--- src/rtl/uwire_pkg.sv ---
// Shared definitions for the uWire arbiter: serializer word type and sequencer state encoding.
package uwire_pkg;

    localparam int UWIRE_WORD_W = 32;

    typedef logic [UWIRE_WORD_W-1:0] uwire_word_t;

    typedef enum logic [2:0] {
        ST_IDLE,
        ST_ISSUE,
        ST_WAIT_LOW,
        ST_WAIT_HIGH,
        ST_DONE
    } uwire_state_t;

endpackage

--- src/rtl/uwire_rr_arbiter.sv ---
// Combinational round-robin picker: first asserted request at or above rr_ptr, wrapping around.
module uwire_rr_arbiter
    import uwire_pkg::*;
#(
    parameter int NUM_REQ = 4,
    parameter int GW      = 2
) (
    input  logic [NUM_REQ-1:0] req,
    input  logic [GW-1:0]      rr_ptr,
    output logic               valid,
    output logic [GW-1:0]      winner
);

    function automatic logic [GW-1:0] wrap_idx(input logic [GW-1:0] base, input int off);
        int s;
        s = int'(base) + off;
        if (s >= NUM_REQ) begin
            s = s - NUM_REQ;
        end
        return GW'(s);
    endfunction

    // Scan from the farthest offset down so the nearest request to rr_ptr wins.
    always_comb begin
        valid  = 1'b0;
        winner = '0;
        for (int k = NUM_REQ - 1; k >= 0; k--) begin
            if (req[wrap_idx(rr_ptr, k)]) begin
                valid  = 1'b1;
                winner = wrap_idx(rr_ptr, k);
            end
        end
    end

endmodule

--- src/rtl/uwire_arbiter.sv ---
// Shares one uWire serializer between NUM_REQ requesters, sending each granted frame MSW first.
// Optional serializer timeout with err pulses is built when UWIRE_ARB_TIMEOUT_EN is defined.
module uwire_arbiter
    import uwire_pkg::*;
#(
    parameter int NUM_REQ        = 4,
    parameter int NUM_WORDS      = 2,
    parameter int TIMEOUT_CYCLES = 1024,
    localparam int GW            = (NUM_REQ > 1) ? $clog2(NUM_REQ) : 1
) (
    input  logic                                               clk,
    input  logic                                               rst_n,
    input  logic [NUM_REQ-1:0]                                 req,
    input  logic [NUM_REQ-1:0][NUM_WORDS-1:0][UWIRE_WORD_W-1:0] d,
    output logic [NUM_REQ-1:0]                                 ack,
    output logic [NUM_REQ-1:0]                                 err,
    output logic                                               busy,
    output logic [GW-1:0]                                      grant_id,
    input  logic                                               tx_ready,
    output logic                                               tx_start,
    output logic [UWIRE_WORD_W-1:0]                            tx_q
);

    localparam int WLW = $clog2(NUM_WORDS + 1);
    localparam int WIW = (NUM_WORDS > 1) ? $clog2(NUM_WORDS) : 1;

    typedef uwire_word_t [NUM_WORDS-1:0] frame_t;

    uwire_state_t       state_reg, state_next;
    frame_t             frame_reg, frame_next;
    logic [WLW-1:0]     words_left_reg, words_left_next;
    logic [GW-1:0]      grant_reg, grant_next;
    logic [GW-1:0]      rr_ptr_reg, rr_ptr_next;
    logic               busy_reg, busy_next;
    logic               tx_start_reg, tx_start_next;
    uwire_word_t        tx_q_reg, tx_q_next;
    logic [NUM_REQ-1:0] ack_reg, ack_next;

    logic               arb_valid;
    logic [GW-1:0]      arb_winner;
    logic [GW-1:0]      ptr_after_grant;
    logic [WIW-1:0]     word_sel;

`ifdef UWIRE_ARB_TIMEOUT_EN
    localparam int TW = $clog2(TIMEOUT_CYCLES + 1);
    logic [TW-1:0]      timer_reg, timer_next;
    logic [NUM_REQ-1:0] err_reg, err_next;
    logic               in_wait;
    assign in_wait = (state_reg == ST_WAIT_LOW) || (state_reg == ST_WAIT_HIGH);
`endif

    uwire_rr_arbiter #(
        .NUM_REQ (NUM_REQ),
        .GW      (GW)
    ) u_rr (
        .req     (req),
        .rr_ptr  (rr_ptr_reg),
        .valid   (arb_valid),
        .winner  (arb_winner)
    );

    assign ptr_after_grant = (grant_reg == GW'(NUM_REQ - 1)) ? '0 : grant_reg + 1'b1;
    assign word_sel        = WIW'(words_left_reg - 1'b1);

    always_comb begin
        state_next      = state_reg;
        frame_next      = frame_reg;
        words_left_next = words_left_reg;
        grant_next      = grant_reg;
        rr_ptr_next     = rr_ptr_reg;
        busy_next       = busy_reg;
        tx_start_next   = 1'b0;
        tx_q_next       = tx_q_reg;
        ack_next        = '0;
`ifdef UWIRE_ARB_TIMEOUT_EN
        err_next        = '0;
        timer_next      = '0;
`endif
        case (state_reg)
            ST_IDLE: begin
                if (arb_valid) begin
                    frame_next      = d[arb_winner];
                    grant_next      = arb_winner;
                    busy_next       = 1'b1;
                    words_left_next = WLW'(NUM_WORDS);
                    state_next      = ST_ISSUE;
                end
            end
            ST_ISSUE: begin
                if (tx_ready) begin
                    tx_start_next   = 1'b1;
                    tx_q_next       = frame_reg[word_sel];
                    words_left_next = words_left_reg - 1'b1;
                    state_next      = ST_WAIT_LOW;
                end
            end
            ST_WAIT_LOW: begin
                // Ready falling is the serializer's acknowledgement that it took the word.
                if (!tx_ready) begin
                    state_next = ST_WAIT_HIGH;
                end
            end
            ST_WAIT_HIGH: begin
                if (tx_ready) begin
                    if (words_left_reg != '0) begin
                        tx_start_next   = 1'b1;
                        tx_q_next       = frame_reg[word_sel];
                        words_left_next = words_left_reg - 1'b1;
                        state_next      = ST_WAIT_LOW;
                    end else begin
                        state_next = ST_DONE;
                    end
                end
            end
            ST_DONE: begin
                ack_next[grant_reg] = 1'b1;
                busy_next           = 1'b0;
                rr_ptr_next         = ptr_after_grant;
                state_next          = ST_IDLE;
            end
            default: begin
                state_next = ST_IDLE;
            end
        endcase
`ifdef UWIRE_ARB_TIMEOUT_EN
        // Counter restarts on every state change; a stall of TIMEOUT_CYCLES abandons the frame.
        if (in_wait && (state_next == state_reg)) begin
            if (timer_reg == TW'(TIMEOUT_CYCLES - 1)) begin
                err_next[grant_reg] = 1'b1;
                busy_next           = 1'b0;
                rr_ptr_next         = ptr_after_grant;
                state_next          = ST_IDLE;
            end else begin
                timer_next = timer_reg + 1'b1;
            end
        end
`endif
    end

    always_ff @(posedge clk) begin
        if (!rst_n) begin
            state_reg      <= ST_IDLE;
            frame_reg      <= '0;
            words_left_reg <= '0;
            grant_reg      <= '0;
            rr_ptr_reg     <= '0;
            busy_reg       <= 1'b0;
            tx_start_reg   <= 1'b0;
            tx_q_reg       <= '0;
            ack_reg        <= '0;
`ifdef UWIRE_ARB_TIMEOUT_EN
            timer_reg      <= '0;
            err_reg        <= '0;
`endif
        end else begin
            state_reg      <= state_next;
            frame_reg      <= frame_next;
            words_left_reg <= words_left_next;
            grant_reg      <= grant_next;
            rr_ptr_reg     <= rr_ptr_next;
            busy_reg       <= busy_next;
            tx_start_reg   <= tx_start_next;
            tx_q_reg       <= tx_q_next;
            ack_reg        <= ack_next;
`ifdef UWIRE_ARB_TIMEOUT_EN
            timer_reg      <= timer_next;
            err_reg        <= err_next;
`endif
        end
    end

    assign ack      = ack_reg;
    assign busy     = busy_reg;
    assign grant_id = grant_reg;
    assign tx_start = tx_start_reg;
    assign tx_q     = tx_q_reg;
`ifdef UWIRE_ARB_TIMEOUT_EN
    assign err      = err_reg;
`else
    assign err      = '0;
`endif

endmodule
--- config.mk ---
export PLATFORM = ihp-sg13g2
export DESIGN_NAME = uwire_arbiter
export DESIGN_NICKNAME = d
export VERILOG_FILES = /design/src/rtl/uwire_pkg.sv /design/src/rtl/uwire_rr_arbiter.sv /design/src/rtl/uwire_arbiter.sv
export SDC_FILE = /design/constraint.sdc
export NUM_CORES = 1
export LEC_CHECK = 0
export ABC_AREA = 1
export ABC_CLOCK_PERIOD_IN_PS = 1500
export BUFFER_PORTS_ARGS = -buffer_cell sg13g2_buf_2
export CORE_ASPECT_RATIO = 0.8
export CORE_MARGIN = 20
export CORE_UTILIZATION = 30
export CTS_CLUSTER_SIZE = 7
export DETAILED_ROUTE_END_ITERATION = 12
export PLACE_DENSITY_LB_ADDON = 0.25
export SLEW_MARGIN = 30
export SYNTH_ARGS = -nofsm -noshare
export SYNTH_HDL_FRONTEND = slang
export SYNTH_SLANG_ARGS = --single-unit
--- constraint.sdc ---
create_clock -name clk -period 1.5 [get_ports clk]
set_input_delay 0.3 -clock clk [delete_from_list [all_inputs] [get_ports clk]]
set_output_delay 0.3 -clock clk [all_outputs]
set_load 0.01 [all_outputs]
# == Yosys cells after proc, flatten, opt, wreduce, memory -nomap -nowiden ==
# Index checks and enable logic that the tools add are counted.
# word_totals
mem_count,0
in_bits,263
latch_bits,0
mem_bits_rw,0
wordCells,101
reg_bits,111
romBits,0
# op_classes
n_eq_ne,10
n_reduce_logical,12
n_div,0
addsub,9
mul,0
shifts,0
order_cmp,12
bitwise_logic,0
muxes,48
# ops
op,count
32-bit two-way mux,5
64-bit binary-select mux with 2-bit select,1
64-bit two-way mux,1
32-bit case mux with 2 select lines,1
2-bit two-way mux,13
"2-bit by 3-bit < comparator with 1-bit output, second input constant",6
3-bit two-way mux,5
1-bit two-way mux,13
3-bit case mux with 4 select lines,1
"2-bit != test, second input constant",5
"2-bit by 1-bit subtractor with 2-bit output, second input constant",5
"3-bit greater-or-equal comparator, second input constant",3
1-bit binary-select mux with 2-bit select,4
4-bit AND reduction,2
"2-bit by 2-bit adder with 3-bit output, second input constant",2
"3-bit by 2-bit equality test with 1-bit output, second input constant",2
2-bit case mux with 3 select lines,1
2-bit AND reduction,3
2-bit nonzero test,3
5-bit AND reduction,1
1-bit case mux with 2 select lines,2
"2-bit by 1-bit adder with 3-bit output, second input constant",1
"3-bit by 1-bit equality test with 1-bit output, second input constant",1
"3-bit equality test, second input constant",1
other kinds (9),9

# == Longest topological paths before layout ==
# Gate-level depths: netlist of the first run.
# depth
ltp_word,11
depth_mapped,17

# == Cells and area by module ==
# A second synthesis of the first run with hierarchy kept.
# hier_totals
hier_cells,1042
hier_area_um2,14887.2
# modules_own_cells
module,area_each_um2,seq_area_each_um2,n_inst,cells_each
uwire_arbiter,14486.2,5437.8,1,1004
uwire_rr_arbiter,401.0,0.0,1,38

# == Worst setup path before layout of the first run ==
# OpenSTA, ideal clock, no wires.
# synth_path
path_kind,in2reg
startpoint,input port req[2]
endpoint,register frame_reg[0] in the netlist's numbering
t_arrival_ns,1.170
n_path_buf,3
cell_stages,14
slack_ns,0.205
cell_sequence,nand2_1 nand2_2 nand2_2 nand2_2 nand2_2 nand3_1 buf_8 nand2_2 buf_16 buf_16 nand2_1 nand3_1 nand2_1 a21oi_1
# synth_between
elab_chain_cells,8
elab_cells_between_ends,19
cone_classes,mux (18); reduce/logical (1)
# synth_lines
item,line_no,rtl
"start, declared",uwire_arbiter.sv:13,"input logic [NUM_REQ-1:0] req,"
1-bit binary-select mux with 2-bit select,uwire_rr_arbiter.sv:28,"if (req[wrap_idx(rr_ptr, k)]) begin"
1-bit two-way mux (not written as such),uwire_rr_arbiter.sv:28,
2-bit two-way mux (4 in a row),uwire_rr_arbiter.sv:28,
64-bit binary-select mux with 2-bit select,uwire_arbiter.sv:82,frame_next = d[arb_winner];
64-bit two-way mux (not written as such),uwire_arbiter.sv:82,
"end signal, assigned",uwire_arbiter.sv:157,frame_reg <= frame_next;
"end, declared",uwire_arbiter.sv:30,"frame_t frame_reg, frame_next;"
# Parallel ways exist; a longest one is shown, timed or not. The select of a mux whose other input is x is not followed.
# A chain may end at the register's enable or synchronous reset.

# == Worst setup path after layout of the first run ==
# layout_path
startpoint,register rr_ptr_reg[0]
endpoint,register frame_reg[46] in the netlist's numbering
# layout_between
elab_chain_cells,11
elab_cells_between_ends,34
cone_classes,add/sub (7); order compare (4); mux (22); reduce/logical (1)
# layout_lines
item,line_no,rtl
"start, declared",uwire_arbiter.sv:33,"logic [GW-1:0] rr_ptr_reg, rr_ptr_next;"
"start signal, assigned",uwire_arbiter.sv:160,rr_ptr_reg <= rr_ptr_next;
2-bit by 2-bit adder with 3-bit output,uwire_rr_arbiter.sv:16,s = int'(base) + off;
3-bit greater-or-equal comparator or 2-bit by 1-bit subtractor with 2-bit output (tied branches),"uwire_rr_arbiter.sv:17, uwire_rr_arbiter.sv:18",
2-bit two-way mux,uwire_rr_arbiter.sv:17,if (s >= NUM_REQ) begin
1-bit binary-select mux with 2-bit select,uwire_rr_arbiter.sv:28,
1-bit two-way mux (not written as such),uwire_rr_arbiter.sv:28,
2-bit two-way mux (4 in a row),uwire_rr_arbiter.sv:28,
64-bit binary-select mux with 2-bit select,uwire_arbiter.sv:82,
64-bit two-way mux (not written as such),uwire_arbiter.sv:82,
# Parallel ways exist; a longest one is shown, timed or not. The select of a mux whose other input is x is not followed.

==> results of run 1 <==
[cell type report]
| cell class | instances | area share (%) |
|---|---|---|
| Multi-Input combinational cell | 788 | 35.6 |
| Timing Repair Buffer | 525 | 29.2 |
| Sequential cell | 111 | 26.6 |
| Tie cell | 115 | 4.09 |
| Clock buffer | 17 | 3.67 |
| Inverter | 22 | 0.738 |
| Clock inverter | 1 | 0.0267 |
[Yosys cell counts, drive strengths merged]
cell | instances | area (um^2)
a221oi | 1 | 14.5
nand2 | 225 | 1730
nand3 | 262 | 2380
nand2b | 4 | 36.3
a21oi | 135 | 1220
dfrbpq | 111 | 5440
buf | 102 | 1360
xor2 | 1 | 14.5
nand3b | 1 | 12.7
and2 | 1 | 9.07
o21ai | 100 | 907
tielo | 1 | 7.26
xnor2 | 1 | 14.5
nor3 | 8 | 72.6
nor2 | 15 | 116
nor2b | 33 | 303
inv | 22 | 136
tiehi | 1 | 7.26
or3 | 1 | 12.7
[tightest hold or removal path, stage by stage]
cell,delay (ns)
sg13g2_buf_2,0.07
sg13g2_nand2_2,0.07
sg13g2_nor2_1,0.05
[cells by family after synthesis]
group | count (synthesis)
AND/OR/NAND/NOR | 550
AO/OA/AOI/OAI | 236
buffers and inverters | 124
flip-flops | 111
XOR/XNOR | 2
other | 2
[through the flow]
stage / setup slack [ns] / total power [W] / std cells / setup TNS [ns] / utilization, %
3_3_place_gp: -0.115 / 0.00757 / 1540 / -4.59 / 40.5
4_1_cts: -0.0313 / 0.0103 / 1573 / -0.527 / 43.5
6_report: -0.0142 / 0.0104 / 1579 / -0.0142 / 45.1
2_1_floorplan: 0.205 / 0.00641 / 1138 / 0 / -
5_1_grt: -0.141 / 0.0109 / 1579 / -6.33 / 45.1
3_5_place_dp: -0.151 / 0.00759 / 1540 / -6.65 / 40.5
[power by group through the flow]
stage | registers (W) | clock network, W | logic, W
after floorplan | 0.00494 | 0 | 0.00147
after global placement | 0.00503 | 0 | 0.00254
after detailed placement | 0.00503 | 0 | 0.00256
after CTS | 0.00500 | 0.00251 | 0.00275
after global routing | 0.00504 | 0.00261 | 0.00325
final | 0.00498 | 0.00245 | 0.00295
[timing repair]
action	CTS	global route
hold buffers	0	0
resized for setup	76	114
setup buffers	15	8
pin swaps	30	56
setup endpoints to repair	64	68
[layer usage]
| layer | part of all wire, % | track usage, % |
|---|---|---|
| Metal2 | 47 | 18.0 |
| Metal3 | 52 | 16.4 |
| Metal4 | 0.81 | 0 |
| Metal5 | 0 | 0 |
[how the worst min path moves through the flow]
stage,startpoint,end,cells after the start
finish,tx_ready,tx_start$_SDFF_PN0_,3
global route,tx_ready,tx_start$_SDFF_PN0_,3
CTS,tx_ready,state_reg[0]$_SDFFE_PN0P_,3
detailed placement,tx_q[31]$_SDFFE_PN0P_,tx_q[31]$_SDFFE_PN0P_,2
global placement,tx_q[31]$_SDFFE_PN0P_,tx_q[31]$_SDFFE_PN0P_,2
floorplan,words_left_reg[1]$_SDFFE_PN0P_,words_left_reg[1]$_SDFFE_PN0P_,2
==> flow_results.org, run 1 <==
** Outcome
- The flow ran to the end, but the final reports show violations.
- Violations in the final reports :: fanout limit, setup timing

** Floorplanning
- The floorplan step set the die width to 280 um.
- 307 I/O pins were placed.
- DIE AREA :: 64900 um^2
- After floorplanning, the core was divided into 50 placement rows.
- After floorplanning, the core was sized to cover 45300 um^2.
- Tap insertion was completed with 0 tapcells.
- Die span in y :: 232 um
- The initial utilization of the core area, before any placement, comes to 30.5%.

** Global routing
- Entering global routing, the biggest net connects 17 pins.
- For this run, the total global-route usage over all layers was measured as 8.58%.
- The first global-routing pass estimated 63000 um of wire.
- The via count of the first global-routing pass was 9211.
- GRT Residual Overflow :: 0
- Antenna violations before repair :: 0

** Critical path
- Worst-path cell chain :: buf_8 > xnor2_1 > nand2_2 > nand2_2 > nand2_2 > nand3_1 > buf_8 > nand2_2 > buf_8 > buf_16 > buf_16 > nand2_2 > nand3_1 > nand2_1 > a21oi_1
- Count of cell instances traversed by the critical path :: 15
- Buffers plus inverters on the worst setup path :: 5
- The endpoint identified for the worst register-to-register timing path is frame_reg[46]$_SDFFE_PN0P_.
- Broken down by cell family, the worst path's largest delay share belongs to simple AND/OR/NAND/NOR gates.
- Kind of critical path :: register to register
- On the worst path, the slowest cell contributes a delay of 0.19 ns.
- STA classifies the critical path endpoint as a register.
- The worst register-to-register path has a setup slack of -0.01 ns.
- In this design, the critical path's most frequently occurring cell is sg13g2_nand2_2.
- Worst r2r src :: rr_ptr_reg[0]$_SDFFE_PN0P_
- Among all stages on the critical path, the largest delay is contributed by sg13g2_dfrbpq_2.
- The worst register-to-register path has a depth of 15.
- Data arrival time of the critical path :: 1.69 ns
- The critical path starts at rr_ptr_reg[0]$_SDFFE_PN0P_.
- The worst setup path is launched from a register.
- Max Fanout on Critical Path :: 8
- Crit path capture :: frame_reg[46]$_SDFFE_PN0P_
- At the worst endpoint, the required time is 1.67 ns.

** CTS
- Clock buffer count from CTS :: 17
- The tree is rooted in a sg13g2_buf_8.
- The H-tree generated during clock tree synthesis spans 4 levels.
- Clock latency on the worst-skew pair, taken at its later pin, is 0.30 ns.
- Clk sink count :: 111
- Clock-pin slew on the worst setup and hold paths :: 0.03 ns
- Maximum buffer depth of the clock tree :: 2
- Clock tree from TritonCTS :: built

** Layout
- From synthesis to final layout, the design area changed by 47.9%.
- Cells with a size suffix above 1 make up 36.6% of the layout.
- Area of the multi-input gates :: 7280 um^2
- Most common library cell in the layout ignoring fill and taps :: sg13g2_buf_2
- Number of flip-flops in the largest register :: 64
- Final instance area :: 20400 um^2
- Highest-count cells in the layout ignoring fill and taps :: sg13g2_buf_2, sg13g2_nand3_1, sg13g2_nand2_1
- At the end of the flow, the number of nets in the layout was 1843.
- Fill count :: 2867
- The number of antenna diodes in the final layout is 0.
- Storage cell area :: 5440 um^2

** Placement
- At the end of routability-driven placement, the weighted congestion stood at 0.622.
- Area after DPL :: 18300 um^2
- Number of input and output port buffers inserted :: 302
- The wire-length estimate of the detail-placed layout is 36600 um.

** STA
- The worst pin sits at a relative slew slack of 93.1%.
- Number of setup violations in the final report :: 1
- The tightest hold path in the finished design has a slack of 0.223 ns.
- Final worst clock skew :: 0.00381 ns
- Max-fanout violation count :: 1
- Final critical delay including setup and external delays :: 1.51 ns
- Setup slack on the critical path of the routed design comes to -0.0142 ns.
- Based on the critical path, the design can be clocked at up to 660 MHz.
- RSZ-0062 raised after global routing :: yes
- Post-route clock period utilization :: 101%
- At the pin with the least slew margin, the transition time is 0.173 ns.
- The number of hold violations in the final report was 0.
- The final count of pins violating max slew is 0.

** Drt
- DRT antenna net count :: 0
- The detailed router put a total of 20600 um of wire on Metal2.
- Number of design rule violations left after detail routing :: 0
- 1st-pass router iterations :: 4
- Metal3 routed WL :: 22700 um
- WL/cell :: 27.7 um
- Detailed Route Iter0 Violations :: 356
- DR vias/cell :: 5.32
- Detailed routing placed a total of 354 um of wire on Metal4.
- The detailed router placed 8403 vias in this run.
- Wires add up to 43700 um.

** Pwr
- Gate power share :: 28.4%
- In this run, the clock network consumes 23.6% of the power.
- Maximum vdd ir drop :: 0.0140 V
- Power share of the sequential group :: 48.0%
- Fraction of power spent switching nets :: 24.6%
- Internal Dissipation :: 0.00783 W
- P_sw :: 0.00255 W
- Leakage component of the power :: 1690 nW
- Total power density per cell area :: 509 nW/um^2

** Yosys
- The mapped netlist covers 13800 um^2.
- After Yosys synthesis, and, or, nand and nor cells account for 33.9% of the synthesized area.
- In this run, distinct cell masters in the synthesized netlist total 27.
- Of the total synthesized cell area, the portion taken by XOR and XNOR cells is 0.210%.
- By area, the combinational part of the netlist is dominated by simple AND/OR/NAND/NOR gates.
- In this run, synthesis produced a sequential element count of 111.
- Cell count after synthesis :: 1025
- Dividing the synthesized area by the synthesized cell count gives 13.5 um^2.
- Count of yosys warnings during synthesis :: 1
- Portion of netlist area occupied by mux cells :: 0%
- Of the synthesized area, sequential elements account for 39.4%.
- The synthesized netlist devotes 15.6% of its cell area to compound gates.

** Run
- Max-cap violations :: 0

** Min path
- Path type of the worst min-delay path :: input pin to register
Note: power is estimated with default switching activity, not from simulation.
==> inputs of run 2 (changes only) <==
- ABC_CLOCK_PERIOD_IN_PS: 1500 -> 1900
- SKIP_CTS_REPAIR_TIMING: unset -> 1
- SLEW_MARGIN: 30 -> 20
- clock period: 1.5 -> 1.9 ns (I/O delays scaled with it)
==> run 2 against run 1 <==
The flow finishes with violations (fanout limit). Final cell count is 2.5% lower. Routed wire length is 2.3% lower. Clock-buffer cell count stayed put. Non-clock buffer count is 40 lower. Combinational power is 39% lower. Via count is 0.73% lower. Critical endpoint is now frame_reg[62]$_SDFFE_PN0P_. Die area stayed put. Critical path type unchanged. Global-route usage is 0.060 points lower. Clock power is 21% lower.
==> flow_results.org, run 2 (same netlist as run 1, synthesis figures left out) <==
** STA
- Setup repair after global routing left no endpoint under its margin.
- The clock arrives with 0.00205 ns of skew.
- Number of setup violations in the final report :: 0
- Post-route clock period utilization :: 92.6%
- Across all hold checks on the routed design, the worst slack comes to 0.290 ns.
- Headroom to the max-slew limit came out at 89.0%.
- Transition time at the pin with the least slew margin :: 0.275 ns
- Derived from the worst setup path, the maximum achievable clock frequency is 569 MHz.
- Max-slew violation total from the final report :: 0
- Post-Route Setup TNS :: 0 ns
- The worst path in the final design needs a cycle of 1.76 ns, including I/O delays and setup.
- The number of hold violations in the final report is 0.
- Max-fanout violation count :: 1

** Global routing
- For this run, the total global-route usage over all layers was measured as 8.52%.
- The initial antenna violation count is 0.
- The total overflow left after global routing is 0.
- Global-route wire length before repair :: 62400 um
- Entering global routing, the biggest net connects 17 pins.
- The via count of the first global-routing pass is 9036.

** Drt
- After the first detailed-routing iteration, the DRC count stood at 282.
- WL/cell :: 27.7 um
- For this block, wires on Metal2 add up to 19300 um.
- The detailed router placed 8342 vias in this run.
- DRT antenna net count :: 0
- 1st-pass router iterations :: 4
- Number of design rule violations left after detail routing :: 0
- The routed design uses 526 um of Metal4 wire.
- Wire length after detailed routing :: 42700 um
- The highest layer touched by signal routing is Metal5.
- In the detailed route, the total length drawn on Metal3 is 22800 um.
- Dividing the detail-routed via count by the number of cells gives 5.42.

** Critical path
- Max Fanout on Critical Path :: 8
- Endpoint type of the worst setup path :: register
- Data arrives at the worst endpoint at 1.94 ns.
- Required time of the worst setup path :: 2.08 ns
- For flop-to-flop paths, the worst setup slack is 0.14 ns.
- In this run the critical register-to-register path is captured at frame_reg[62]$_SDFFE_PN0P_.
- The signal on the critical path passes through buf_2 > xnor2_1 > nand2_2 > nand2_2 > nand2_2 > nand3_1 > buf_4 > buf_1 > buf_2 > buf_1 > nand3_1 > nand3_1 > nand2_1 > a21oi_1.
- Peak per-stage delay on the critical path :: 0.18 ns
- Worst r2r src :: rr_ptr_reg[0]$_SDFFE_PN0P_
- Grouping stages by cell kind, the critical path spends the most delay in buffers and inverters.
- Kind of critical path :: register to register
- CP startpoint kind :: register
- Library cell contributing the largest single delay on the critical path :: sg13g2_dfrbpq_1
- Measured in cells, the most critical reg-to-reg path has a length of 14.
- The critical path contains buffers and inverters numbering 5 combined.

** Floorplanning
- Core area :: 45300 um^2
- The initial utilization of the core area, before any placement, comes to 30.5%.
- The floorplan has 50 rows.
- During tapcell insertion the tool placed 0 well taps.
- The die covers 64900 um^2.
- Count of pins on the block boundary :: 307
- From left edge to right edge, the die measures 280 um.
- The die is 232 um tall.

** Outcome
- Run status :: complete, but fails checks
- Violations in the final reports :: fanout limit

** Layout
- Net count reported at finish :: 1803
- Antenna diode instance count :: 0
- Compared with the post-synthesis result, the final layout area differs by 33.3%.
- In the layout the commonest cells are sg13g2_buf_2, sg13g2_nand3_1, sg13g2_nand2_1.
- The register with the most flip-flops in the layout has 64 of them.
- Most common library cell in the layout ignoring fill and taps :: sg13g2_buf_2
- Fraction of final layout cells sized beyond drive strength 1 :: 26.0%
- Fill count :: 3013

** Pwr
- Power spread over the standard cell area amounts to 417 nW/um^2.
- Fraction of power consumed by the clock network :: 25.2%
- Across the VDD grid, the largest voltage drop is 0.00660 V.
- Per report_power, the sequential group accounts for 51.4% of the total.
- Internal Dissipation :: 0.00579 W
- Leakage component of the power :: 1760 nW
- The share of total power dissipated in combinational logic is 23.4%.
- P_sw :: 0.00188 W
- Net switching is 24.5% of the power.

** CTS
- TritonCTS built the clock tree.
- Maximum buffer depth of the clock tree :: 2
- Clock latency of the later-clocked register in the worst-skew pair :: 0.30 ns
- Buffers inserted during clock tree synthesis total 17.
- Clk sink count :: 111
- After clock tree synthesis, the clock-pin slew on the worst setup and hold paths is 0.03 ns.
- Clock root buffer :: sg13g2_buf_8
- The clock tree synthesis step divided the H-tree into 4 levels.

** Min path
- The worst hold path belongs to the class register to register.
- Instance count along the most critical hold path :: 2
- The startpoint identified for the worst hold timing path is tx_q[31]$_SDFFE_PN0P_.
- For hold timing, the worst endpoint is tx_q[31]$_SDFFE_PN0P_.

** Placement
- The congestion estimate from routability-driven global placement came to 0.629.
- Half-perimeter wire length after detailed placement :: 36400 um
- In this run the tool buffered the top-level ports with 302 buffer cells.

** Run
- Across the run, the number of max-cap violations was 0.
run 2: through the flow:
stage | instances | utilization [%] | total power [W] | instance area, um^2 | worst slack (ns)
after CTS | 1538 | 40.6 | 0.00774 | 18400 | 0.0966
final | 1539 | 40.6 | 0.00767 | 18400 | 0.141
after floorplan | 1138 | - | 0.00506 | 14600 | 0.525
after detailed placement | 1520 | 38.9 | 0.00577 | 17600 | 0.0500
after global placement | 1517 | 38.9 | 0.00576 | 17600 | 0.0831
after global routing | 1539 | 40.6 | 0.00807 | 18400 | 0.00400
run 2: power by group through the flow:
stage / sequential (W) / clock (W) / combinational (W)
global route: 0.00399 / 0.00206 / 0.00202
finish: 0.00394 / 0.00194 / 0.00179
CTS: 0.00395 / 0.00199 / 0.00180
floorplan: 0.00390 / 0 / 0.00116
detailed placement: 0.00398 / 0 / 0.00179
global placement: 0.00397 / 0 / 0.00178
run 2: area by class of cell:
class                   count  area [um^2]  area share, %
flip-flops and latches    111         5440           29.6
tie cells                 115          835           4.54
clock buffers              17          749           4.07
repair buffers            485         4390           23.8
inverters                  22          136          0.740
multi-input cells         788         6850           37.2
clock inverters             1         5.44         0.0296
run 2: worst reg2reg max path, stage delays in order (launching register included):
cell,delay [ns]
sg13g2_dfrbpq_1,0.18
sg13g2_buf_2,0.14
sg13g2_xnor2_1,0.16
sg13g2_nand2_2,0.09
sg13g2_nand2_2,0.05
sg13g2_nand2_2,0.05
sg13g2_nand3_1,0.06
sg13g2_buf_4,0.12
sg13g2_buf_1,0.15
sg13g2_buf_2,0.16
sg13g2_buf_1,0.16
sg13g2_nand3_1,0.11
sg13g2_nand3_1,0.06
sg13g2_nand2_1,0.09
sg13g2_a21oi_1,0.07
run 2: how the worst max path moves through the flow:
stage / startpoint / endpoint / slack, ns / depth (start not counted)
after global placement: req[2] / frame_reg[4]$_SDFFE_PN0P_ / 0.08 / 11
after CTS: rr_ptr_reg[0]$_SDFFE_PN0P_ / frame_reg[62]$_SDFFE_PN0P_ / 0.1 / 14
after detailed placement: req[2] / frame_reg[50]$_SDFFE_PN0P_ / 0.05 / 15
after global routing: rr_ptr_reg[0]$_SDFFE_PN0P_ / frame_reg[63]$_SDFFE_PN0P_ / 0.004 / 16
final: rr_ptr_reg[0]$_SDFFE_PN0P_ / frame_reg[62]$_SDFFE_PN0P_ / 0.14 / 14
after floorplan: req[2] / frame_reg[0]$_SDFFE_PN0P_ / 0.53 / 14
run 2: layer usage:
metal | track usage (%) | up-vias
Metal1 | - | 4517
Metal2 | 17.5 | 3719
Metal3 | 16.6 | 104
Metal4 | 0 | 2
Metal5 | 0 | -
==> inputs of run 3 (changes only) <==
- CORE_MARGIN: 20 -> unset
==> run 3 against run 2 <==
The run still ends with fanout limit unresolved. Routed wire length shrank 2.5%. Final cell count decreased by 0.91%. First-iteration DRC count is 16% higher. Via count shrank 1.4%. Critical path type unchanged. Largest power group unchanged.
==> flow_results.org, run 3 (same netlist as run 1, synthesis figures left out) <==
** Outcome
- Run status :: complete, but fails checks
- The checks that failed: fanout limit.

** Critical path
- Counting cells, the worst reg-to-reg path comes to 13.
- Data on the critical path is required at its endpoint by 2.08 ns.
- Following the worst setup path forward leads to its endpoint at frame_reg[3]$_SDFFE_PN0P_.
- Among all stages on the critical path, the largest delay is contributed by sg13g2_dfrbpq_1.
- Data on the critical path arrives at its endpoint at 1.90 ns.
- Max Fanout on Critical Path :: 8
- Worst r2r dst :: frame_reg[3]$_SDFFE_PN0P_
- Worst r2r src :: rr_ptr_reg[0]$_SDFFE_PN0P_
- The worst setup path is launched from a register.
- Setup crit start :: rr_ptr_reg[0]$_SDFFE_PN0P_
- Walking the worst path, the cells encountered are xnor2_1 > nand2_2 > nand2_2 > nand2_2 > nand3_1 > buf_8 > buf_1 > buf_1 > buf_1 > nand3_1 > nand3_1 > nand2_1 > a21oi_1.
- Kind of critical path :: register to register
- Peak per-stage delay on the critical path :: 0.28 ns
- STA classifies the critical path endpoint as a register.
- The setup check on the worst reg-to-reg path leaves a slack of 0.18 ns.

** STA
- The number of max-fanout violations in the final report is 1.
- Across the routed clock network, the largest skew measured is 0.00427 ns.
- For the final routed database, the setup TNS stands at 0 ns.
- For the pin with the worst max-slew slack, the measured transition is 0.204 ns.
- RSZ-0062 raised after global routing :: no
- The final count of pins violating max slew was 0.
- Subtracting the final worst setup slack from the clock period gives 1.72 ns.
- Number of setup violations in the final report :: 0
- Highest attainable clock frequency :: 581 MHz
- Of the available clock period, the critical path in the final layout requires 90.7%.
- The number of hold violations in the final report is 0.
- In this run the tightest slew margin relative to its limit is 91.9%.
- Across all setup checks in the final design, the least slack found is 0.178 ns.

** Layout
- Antenna diode instance count :: 0
- Fraction of final layout cells sized beyond drive strength 1 :: 25.4%
- Most common library cell in the layout ignoring fill and taps :: sg13g2_buf_2
- Storage cell area :: 5440 um^2
- From synthesis to final layout, the design area changed by 31.8%.
- In the layout the commonest cells are sg13g2_buf_2, sg13g2_nand3_1, sg13g2_nand2_1.
- The register with the most flip-flops in the layout has 64 of them.
- The layout has 3003 filler cells.
- The final layout contains 1789 nets.
- Area of the multi-input gates :: 6850 um^2

** Floorplanning
- The floorplan step defined a die boundary enclosing 62300 um^2.
- Count of pins on the block boundary :: 307
- After floorplanning, the core was divided into 50 placement rows.
- Core area :: 45300 um^2
- Starting density of the core :: 30.5%
- During tapcell insertion the tool placed 0 well taps.
- Horizontal die dimension :: 275 um
- Die span in y :: 227 um

** CTS
- Clock tree from TritonCTS :: built
- The H-tree was split into 4 levels.
- Maximum buffer depth of the clock tree :: 2
- Clock latency on the worst-skew pair, taken at its later pin, is 0.30 ns.
- Clock root buffer :: sg13g2_buf_8
- In this run, CTS created clock tree buffers numbering 17.
- The clock net in this run drives a total of 111 sinks.
- Clock-pin slew on the worst setup and hold paths :: 0.03 ns

** Pwr
- In this run the static leakage power is 1770 nW.
- For this design the ratio of total power to cell area is 420 nW/um^2.
- Maximum vdd ir drop :: 0.0137 V

** Min path
- The tightest min-delay check is of the register to register type.

** Placement
- Worst setup slack after placement :: 0.0269 ns
- The count of buffers added on input and output ports is 302.
- Routability-driven placement finished with a final weighted congestion of 0.628.
- Half-perimeter wire length after detailed placement :: 35600 um

** Drt
- For this block, the via count after detailed routing is 8222.
- WL/cell :: 27.3 um
- Using the TritonRoute via totals, the vias-per-cell ratio works out to 5.39.
- Once detail routing completed, the nets flagged for antenna violations numbered 0.
- In this run, the number of DRC markers left after iteration 0 of detailed routing was 326.
- 1st-pass router iterations :: 4
- For this block, the routed nets add up to 41600 um of wire.
- After detailed routing, the number of remaining DRC violations is 0.

** Global routing
- Vias in the first global route :: 8908
- The first global-routing pass estimated 61400 um of wire.
- Global routing consumed, over all layers together, 8.68% of the routing resources.
- For this run the aggregate overflow at the end of global routing stands at 0.
- The initial antenna violation count is 0.
- Entering global routing, the biggest net connects 17 pins.

** Run
- Max-cap violations :: 0
## run 3: cell count changes in the layout (fill, tap and decap cells not counted)
cell | previous run | this run
sg13g2_buf_1 | 136 | 134
sg13g2_buf_2 | 330 | 323
sg13g2_buf_8 | 12 | 9
sg13g2_buf_16 | 17 | 16
sg13g2_buf_4 | 7 | 6
## run 3: worst min-delay path by stage
stage / start / endpoint / slack, ns / cells past startpoint
floorplan: words_left_reg[1]$_SDFFE_PN0P_ / words_left_reg[1]$_SDFFE_PN0P_ / 0.29 / 2
global placement: tx_q[31]$_SDFFE_PN0P_ / tx_q[31]$_SDFFE_PN0P_ / 0.29 / 2
detailed placement: tx_q[31]$_SDFFE_PN0P_ / tx_q[31]$_SDFFE_PN0P_ / 0.29 / 2
CTS: tx_ready / state_reg[0]$_SDFFE_PN0P_ / 0.30 / 3
global route: tx_ready / state_reg[0]$_SDFFE_PN0P_ / 0.30 / 3
finish: tx_q[31]$_SDFFE_PN0P_ / tx_q[31]$_SDFFE_PN0P_ / 0.30 / 2
## run 3: layout make-up
cell class	instances	share of cell area, %
Inverter	22	0.748
Multi-Input combinational cell	788	37.7
Clock buffer	17	4.12
Sequential cell	111	29.9
Timing Repair Buffer	471	23.0
Clock inverter	1	0.0299
Tie cell	115	4.59
## run 3: through the flow
stage	util, %	cells	hold WS [ns]	area [um^2]	power [W]
detailed placement	38.5	1507	0.292	17400	0.00575
global placement	38.5	1507	0.290	17400	0.00573
global route	40.2	1525	0.302	18200	0.00805
finish	40.2	1525	0.296	18200	0.00764
floorplan	-	1138	0.289	14600	0.00506
CTS	40.2	1525	0.295	18200	0.00771
## run 3: power by group
part           total [W]  switching, W  internal [W]
clock            0.00194      0.000676       0.00126
combinational    0.00177       0.00101      0.000761
sequential       0.00394      0.000189       0.00375
total            0.00764       0.00187       0.00577
## run 3: critical path: cells and delay by family, from the launching register on
family                 cells  cell delay, ns
buffers and inverters      4            0.58
AND/OR/NAND/NOR            7            0.52
XOR/XNOR                   1            0.17
flip-flops                 1            0.28
AO/OA/AOI/OAI              1            0.06
## run 3: metal layers
layer | part of all wire [%] | up-vias | wire length, um | global-route usage (%)
Metal5 | 0 | - | 0 | 0
Metal3 | 53 | 96 | 22200 | 16.8
Metal4 | 1.2 | 0 | 519 | 0.0488
Metal2 | 45 | 3634 | 18900 | 17.9
Metal1 | - | 4492 | - | -
